==> config.mk <==
export PLATFORM = ihp-sg13g2
export DESIGN_NAME = regfile_writer
export DESIGN_NICKNAME = d
export VERILOG_FILES = /design/src/rtl/regfile_writer.sv
export SDC_FILE = /design/constraint.sdc
export NUM_CORES = 1
export LEC_CHECK = 0
export BUFFER_PORTS_ARGS = -buffer_cell sg13g2_buf_2
export CAP_MARGIN = 30
export CORE_AREA = 24 24 87 90
export CTS_CLUSTER_SIZE = 4
export DETAILED_ROUTE_END_ITERATION = 10
export DIE_AREA = 0 0 111 114
export GPL_TIMING_DRIVEN = 0
export PLACE_DENSITY = 0.74
export SLEW_MARGIN = 20
export SYNTH_ARGS = -nofsm -noshare
export SYNTH_HDL_FRONTEND = slang
export SYNTH_SLANG_ARGS = --single-unit
==> constraint.sdc <==
create_clock -name clk -period 0.9 [get_ports clk]
set_input_delay 0.135 -clock clk [delete_from_list [all_inputs] [get_ports clk]]
set_output_delay 0.135 -clock clk [all_outputs]
set_load 0.02 [all_outputs]
==> src/rtl/regfile_writer.sv <==
// regfile_writer
//   Fills an 8-entry register file from a valid/ready source stream, then
//   holds it as Full until the reader releases it.
//
//   Parameters
//     DATA_W      width of InData / WriteData
//
//   Ports
//     clk         single clock, rising edge
//     reset       synchronous active-high reset
//     Load        request to start a fill (honoured only while idle)
//     InValid     source presents a word
//     InData      source word
//     InReady     block accepts a word this cycle (combinational, FILL only)
//     WriteEn     register-file write strobe (one cycle after each transfer)
//     WriteReg    register-file write address
//     WriteData   register-file write data
//     Full        all 8 entries written, contents readable
//     Release     reader is done with the contents (honoured only while full)
//     StallCount  (only with REGFILE_WRITER_STALL_CNT_EN) saturating count of
//                 FILL cycles without InValid since the fill started
//
//   Optional feature macro: REGFILE_WRITER_STALL_CNT_EN
module regfile_writer #(
    parameter int DATA_W = 8
) (
    input  logic              clk,
    input  logic              reset,
    input  logic              Load,
    input  logic              InValid,
    input  logic [DATA_W-1:0] InData,
    output logic              InReady,
    output logic              WriteEn,
    output logic [2:0]        WriteReg,
    output logic [DATA_W-1:0] WriteData,
    output logic              Full,
    input  logic              Release
`ifdef REGFILE_WRITER_STALL_CNT_EN
    ,
    output logic [7:0]        StallCount
`endif
);

    localparam logic [1:0] IDLE = 2'd0;
    localparam logic [1:0] FILL = 2'd1;
    localparam logic [1:0] FULL = 2'd2;

    logic [1:0]        state;
    logic [2:0]        wptr;
    logic              xfer;
    logic              vld_p1;
    logic [2:0]        addr_p1;
    logic [DATA_W-1:0] data_p1;

    assign InReady = (state == FILL);
    assign xfer    = InReady & InValid;

    // Stage p0 -> p1: accepted word becomes the registered write
    always_ff @(posedge clk) begin
        if (reset) begin
            vld_p1  <= 1'b0;
            addr_p1 <= 3'd0;
            data_p1 <= '0;
        end else begin
            vld_p1 <= xfer;
            if (xfer) begin
                addr_p1 <= wptr;
                data_p1 <= InData;
            end
        end
    end

    // Control: fill sequencing and write pointer
    always_ff @(posedge clk) begin
        if (reset) begin
            state <= IDLE;
            wptr  <= 3'd0;
        end else begin
            case (state)
                IDLE: begin
                    if (Load) begin
                        state <= FILL;
                        wptr  <= 3'd0;
                    end
                end
                FILL: begin
                    if (xfer) begin
                        // Pointer wraps 7 -> 0 naturally on the last entry.
                        wptr <= wptr + 3'd1;
                        if (wptr == 3'd7) begin
                            state <= FULL;
                        end
                    end
                end
                FULL: begin
                    // A simultaneous Load is dropped; the reader must see IDLE first.
                    if (Release) begin
                        state <= IDLE;
                    end
                end
                default: state <= IDLE;
            endcase
        end
    end

    assign WriteEn   = vld_p1;
    assign WriteReg  = addr_p1;
    assign WriteData = data_p1;
    assign Full      = (state == FULL);

`ifdef REGFILE_WRITER_STALL_CNT_EN
    function automatic logic [7:0] sat_inc(input logic [7:0] v);
        return (v == 8'hFF) ? v : v + 8'd1;
    endfunction

    logic [7:0] stall_cnt;

    always_ff @(posedge clk) begin
        if (reset) begin
            stall_cnt <= 8'd0;
        end else if (state == IDLE && Load) begin
            stall_cnt <= 8'd0;
        end else if (state == FILL && !InValid) begin
            stall_cnt <= sat_inc(stall_cnt);
        end
    end

    assign StallCount = stall_cnt;
`endif

endmodule

==> results of run 1 <==
[state kept, by name (all words and copies together) (netlist names)]
register,count
WriteData,8
WriteReg,3
wptr,3
state,2
WriteEn,1
[final cells by class]
cell class / count / share of cell area
plain buffers: 6 / 0.0478
multi-input cells: 62 / 0.277
tie cells: 17 / 0.0580
repair buffers: 41 / 0.184
clock buffers: 5 / 0.0213
clock inverters: 3 / 0.00768
flip-flops and latches: 17 / 0.393
inverters: 4 / 0.0102
[repair_timing]
action / in CTS / in global routing
setup buffers: 7 / 5
gates resized for setup: 5 / 7
setup endpoints to repair: 11 / 12
pin swaps: 0 / 3
[synthesized netlist by cell type]
cell type,count
buf_2,1
a21oi_1,13
nand3b_1,1
inv_1,4
a21o_1,2
nand2_1,12
nor2b_2,1
buf_8,3
buf_1,1
nor4_1,2
tiehi,1
mux2_1,1
or4_1,1
nand3_1,12
nor2b_1,2
o21ai_1,2
dfrbpq_1,17
and4_1,1
buf_4,1
or2_2,1
nand4_1,2
and2_1,2
nand2b_1,3
nor2_1,3
a22oi_1,1
[where the power goes]
group          switching, uW  internal [uW]  total, uW
sequential              10.0           1040       1050
clock                    171            120        291
combinational           81.7           79.1        161
[critical path, delay by kind of cell, from the launching register on]
kind | cells | cell delay, ps
DFF | 1 | 210
AOI/OAI and AO/OA | 1 | 90
buffers and inverters | 2 | 180
and+or+nand+nor | 2 | 260
[worst paths after layout]
kind,depth (start not counted),slack (ps),endpoint,startpoint
setup / recovery,5,40,WriteData[4]$_SDFFE_PP0P_,state[0]$_SDFFE_PP0P_
hold reg to reg,2,300,WriteData[1]$_SDFFE_PP0P_,WriteData[1]$_SDFFE_PP0P_
setup reg to reg,5,40,WriteData[4]$_SDFFE_PP0P_,state[0]$_SDFFE_PP0P_
hold / removal,2,50,WriteData[1]$_SDFFE_PP0P_,reset
[routing by layer]
layer / vias up / part of all wire
Metal5: - / 0
Metal4: 0 / 0.014
Metal3: 14 / 0.46
Metal2: 360 / 0.53
Metal1: 438 / -
[stage by stage]
stage           util  setup TNS (ps)  setup slack [ps]
4_1_cts        0.539               0              7.36
5_1_grt        0.559           -48.7             -17.0
3_5_place_dp   0.506           -1530              -192
6_report       0.559               0              35.2
3_3_place_gp   0.496               0              65.8
2_1_floorplan      -               0               131
[cells by family after synthesis]
logic type / Yosys count / share of synthesized area
and+or+nand+nor: 43 / 0.253
muxes: 1 / 0.0118
AOI/OAI and AO/OA: 18 / 0.112
buffers and inverters: 10 / 0.0799
other: 1 / 0.00470
DFF: 17 / 0.539
==> summary by stage, run 1 <==
Drt
The total wire length after detailed routing is 3610 um. The remaining number of nets flagged by the antenna check after routing is 0. After detailed routing, the wire length on Metal2 is 1900 um. The DRC violation count after routing is 0. The amount of wire on Metal3 after detailed routing is around 1700 um. The routed layout has 812 vias. The mean number of vias per cell is 5.24. The Metal4 wirelength from detailed routing is 52 um. The routed length per instance is 23.3 um.

The number of iterations in the first detailed-routing pass is 4. The count of routing violations after the opening detailed-route iteration is 86.

Synthesis
The fraction of the yosys area taken by sequential cells is 0.539. In this run the mean area of a mapped cell was 17.2 um^2. The cell count after synthesis is 90. The unique cell type count in the Yosys netlist is 25. The mapped netlist covers approximately 1500 um^2. The cell taking the most area after synthesis is dfrbpq_1. Ranked by total cell area, the synthesized netlist is headed by dfrbpq_1 54%, a21oi_1 7.6%, nand3_1 7.1%, nand2_1 5.6%, buf_8 4.6%. For this run, the number of Yosys warnings is 1. The top-area cell type share of the netlist area is 0.539.

The synthesized design contains 17 register bits.

Global route
The routing usage on Metal3 is 0.0685. Entering global routing, the biggest net connects 9 pins. The Metal2 track demand over resource in global routing is 0.0991.

Global routing finished with a remaining overflow of 0. The initial antenna violation count is 0. The Metal4 layer usage reported by global route is 0. The number of global-route vias before repair is 846. The first global-routing pass estimated between 5000 and 6000 um of wire. The total global routing track utilization is 0.0409. After global routing, the most crowded layer is Metal2.

Worst setup path
Among the stages of the critical path, the cell type that occurs most often is buf_8. The kind of critical path is reg -> reg. Along the worst path, the maximum fanout reaches 8. The category of the worst setup path launch point is a register. The standard cell with the maximum stage delay on the critical path is dfrbpq_2. STA classifies the critical path endpoint as a register. Data on the critical path is required at its endpoint by 960 ps. The delay of the slowest cell on the worst path is 210 ps. The data arrival time of the critical path is 920 ps. Walking the worst path, the cells encountered are nor2b_2 -> buf_8 -> buf_8 -> nand3_1 -> a21oi_2.

Timing
The minimum clock period is 865 ps. Setup violations remaining at the end of the flow were counted as 0. The count of final hold-check violations is 0. Setup repair after global routing could not meet its margin everywhere. The max-fanout violation count is 0.

The worst hold slack is 50.1 ps. The slew at the pin closest to its max-slew limit is 185 ps. The share of the cycle needed by the critical path after routing is 0.961. For this run, the top clock speed supported by timing is 1160 MHz.

The worst slew margin relative to its limit is 0.926. The clock arrives with around 6.3 ps of skew. The count of pins over their slew limit is 0.

Floorplan
The die footprint is 12,700 um^2. In this run the core area contains 16 standard-cell rows. The initial core utilization is 0.406. The area of the core region is 3800 um^2.

From bottom edge to top edge, the die measures 114 um. The count of inserted tapcells is 0. The die outline width is 111 um. The count of pins on the block boundary is 27.

Power and ir drop
The leakage power summed over all cells is between 0.1 and 0.15 uW. The worst vdd rail ir drop is 0.00326 V. The power density relative to cell area is about 710 nW/um^2. The final total power is 1510 uW.

Layout
For this run, the post-layout net count is 167. The area growth from synthesis to layout is 37.7%. The area of all placed cells without fillers is 2130 um^2.

The top cell types in the final layout, fill and taps aside, are 31 x buf_2, 17 x tiehi, 15 x dfrbpq_1. The leading cell type in the layout, fill and taps excluded is buf_2. The post-layout instance count excluding filler cells is 155. The multi-input combinational cells in the finished layout cover a total of 590 um^2. The register area is ~840 um^2. The share of layout cells above drive strength 1 is 0.284. The repair_antennas step left the layout with diodes totalling 0. After filler insertion, the fill cell instance count of the layout stands at 220.

Clock network
The number of sinks handled by clock tree synthesis is 17. The TritonCTS clock tree is built. The total CTS buffers is 5. The deepest level of the CTS H-tree is 2. The clock reaches the later pin of the worst-skew pair after 190 ps. In this run the clock root is driven by a buf_2. For this design, the CTS-stage hold fixing added 0 buffers.

After clock tree synthesis, the clock-pin slew on the worst setup and hold paths is roughly 60 ps. The buffer levels on the longest clock path is 2.

Place
Once placement completed, the tool counted placed cells totaling between 100 and 150. The placer congestion estimate is 0.519. The number of port buffers is 25.

The area of placed instances is slightly below 2000 um^2. Once detailed placement completed, the half-perimeter wirelength came to approximately 2700 um.

Job
The max-cap violation count is 0.

Worst hold path
The kind of path behind the tightest hold check is in -> reg.

Outcome
The run finished with clean final reports.
Power figures use the tool's default switching activity.
==> run 2: changes to the inputs <==
==> constraint.sdc (replaced) <==
create_clock -name clk -period 0.9 [get_ports clk]
set_input_delay 0.135 -clock clk [delete_from_list [all_inputs] [get_ports clk]]
set_output_delay 0.135 -clock clk [all_outputs]
set_load 0.05 [all_outputs]
==> summary by stage, run 2 (synthesis gave the netlist of run 1 again) <==
Place
Port buffering added 25 buffers. The detailed placer's ending HPWL is approximately 2600 um. OpenSTA, run right after detailed placement, puts the worst setup slack at -208 ps.

The area of placed instances is between 1500 and 2000 um^2. Routability-driven placement finished with a final weighted congestion of 0.522.

Global route
The total global routing track utilization is 0.0400. The number of global-route vias before repair was 846. The initial antenna violation count is 0. The global-route wire length before repair is 5370 um. After global routing the overflow that remains totals 0. The maximum number of pins on one net before global-route repair is 9.

Power and ir drop
For this design the static power due to leakage is 0.114 uW. The worst vdd rail ir drop is 0.00905 V. The power density relative to cell area is 713 nW/um^2.

Floorplan
The initial core utilization is 0.406. During I/O placement, the number of pins put on the boundary was 27. The die covers 12,700 um^2. The count of inserted tapcells is 0. The area of the core region is 3800 um^2.

From left edge to right edge, the die measures 111 um. From bottom edge to top edge, the die measures 114 um. The initialized floorplan defines 16 standard-cell rows.

Clock network
Hold repair after CTS inserted 0 buffers. The clock tree synthesis step divided the H-tree into 2 levels. Clock-pin slew was measured on the worst setup and hold paths at 60 ps. CTS placed an instance of buf_2 at the clock tree root.

The TritonCTS clock tree is built. The total CTS buffers is 5. For this design, the sink count on the clock tree is 17. The buffer levels on the longest clock path is 2. The insertion delay to the later sink of the worst-skew pair is 190 ps.

Timing
The count of pins over their slew limit is 0. Between clock sinks in the finished design, the worst skew comes to 3.67 ps. Final hold analysis gives a worst-case slack of 41.2 ps. The count of endpoints failing setup in the final report is 0. Based on the critical path, the design can be clocked at up to 1180 MHz. After layout, the worst setup slack is roughly 52 ps. The share of the cycle needed by the critical path after routing is 0.942. The max-fanout violation count is 0. The minimum clock period is 848 ps. The slew at the pin closest to its max-slew limit is between 150 and 200 ps. Summed over all failing endpoints, the final setup total negative slack is 0 ps. The count of final hold-check violations was 0. Measured against its own limit, the worst slew margin works out to 0.928.

Job
The tool flagged a number of max-cap violations equal to 0.

Worst setup path
STA puts the critical path data required time at 760 ps. The reg2reg setup slack is 50 ps. The worst flop-to-flop path endpoint is wptr[2]$_SDFFE_PP0P_. For the worst setup path, the data arrival time is 710 ps. STA classifies the critical path endpoint as a primary output. The highest net fanout along the worst path is 4. The worst setup path is launched from a register.

The standard cell with the maximum stage delay on the critical path is dfrbpq_2. The critical path is of the reg -> out type. Walking the worst path, the cells encountered are nor2b_2 -> buf_8 -> buf_16. The worst-case reg-to-reg path depth is 5. The startpoint of the most critical register-to-register path is state[1]$_SDFFE_PP0P_.

The delay of the slowest cell on the worst path is ~210 ps.

Layout
The area growth from synthesis to final layout is 40.1%. The library cell used most frequently in the layout, excluding fill and tap cells, is buf_2. The number of flip-flops in the largest register is 8. 0 antenna diodes ended up in the layout. At the end of the flow, the number of nets in the layout was between 150 and 200.

The final-layout fill cell count is 221. Measured on the finished design, the core utilization comes to 0.569. In the layout the commonest cells are 31 x buf_2, 17 x tiehi, 15 x dfrbpq_1.

The area of all placed cells without fillers is 2160 um^2. The share of layout cells above drive strength 1 is 0.322.

Drt
For this run, the detailed router's first-pass iteration total came to 4. The first routing iteration left between 90 and 100 violations. The routed length per instance is 23.1 um. The number of vias in the routed layout is roughly 800. The total wire length after detailed routing is 3510 um. In the routed design, unresolved DRC markers number 0. The mean number of vias per cell is 5.28. The remaining number of nets flagged by the antenna check after routing is 0.

Worst hold path
The tightest min-delay check is of the in -> reg type. Counting instances, the worst hold path has a depth of 2. The start point of the worst min-delay path is reset. The worst hold path terminates at WriteData[1]$_SDFFE_PP0P_.

Outcome
The flow ran to the end, and the final reports show no timing, DRC or antenna violations.
-- run 2: per-layer routing --
layer   track usage  up-vias  wire [um]
Metal3       0.0642       16       1670
Metal4            0        0         55
Metal1            -      431          -
Metal5            0        -          0
Metal2        0.101      355       1780
-- run 2: area by class of cell --
| type | count | area (um^2) | share of cell area |
|---|---|---|---|
| sequential | 17 | 836 | 0.387 |
| multi-input combinational | 62 | 610 | 0.282 |
| timing repair buffer | 38 | 408 | 0.189 |
| tie | 17 | 123 | 0.0570 |
| buffer | 6 | 102 | 0.0470 |
| clock buffer | 5 | 45.4 | 0.0210 |
| inverter | 4 | 21.8 | 0.0101 |
| clock inverter | 3 | 16.3 | 0.00755 |
-- run 2: how the worst max path moves through the flow --
stage | to | from | depth (start not counted)
after floorplan | WriteReg[1]$_SDFFE_PP0P_ | state[0]$_SDFFE_PP0P_ | 4
after global placement | InReady | state[0]$_SDFFE_PP0P_ | 3
after detailed placement | WriteData[0]$_SDFFE_PP0P_ | state[0]$_SDFFE_PP0P_ | 5
after CTS | InReady | state[0]$_SDFFE_PP0P_ | 3
after global routing | WriteData[5]$_SDFFE_PP0P_ | state[1]$_SDFFE_PP0P_ | 6
final | InReady | state[0]$_SDFFE_PP0P_ | 3
-- run 2: worst max-delay path, delay by kind of cell (launching register included) --
family | cells | cell delay [ps]
flops | 1 | 210
buf+inv | 2 | 170
simple gates | 1 | 130
-- run 2: per-stage QoR --
step                power (uW)  cells
floorplan                 1170    106
CTS                       1520    147
global route              1600    152
detailed placement        1230    136
finish                    1540    152
global placement          1220    131
-- run 2: report_power, final --
group / switching, uW / internal, uW
clock: 177 / 120
sequential: 10.5 / 1040
combinational: 103 / 86.4
-- run 2: timing repair --
action,CTS,global route
pin swaps,0,5
gates resized for setup,6,13
setup endpoints to repair,12,12
setup buffers,3,5
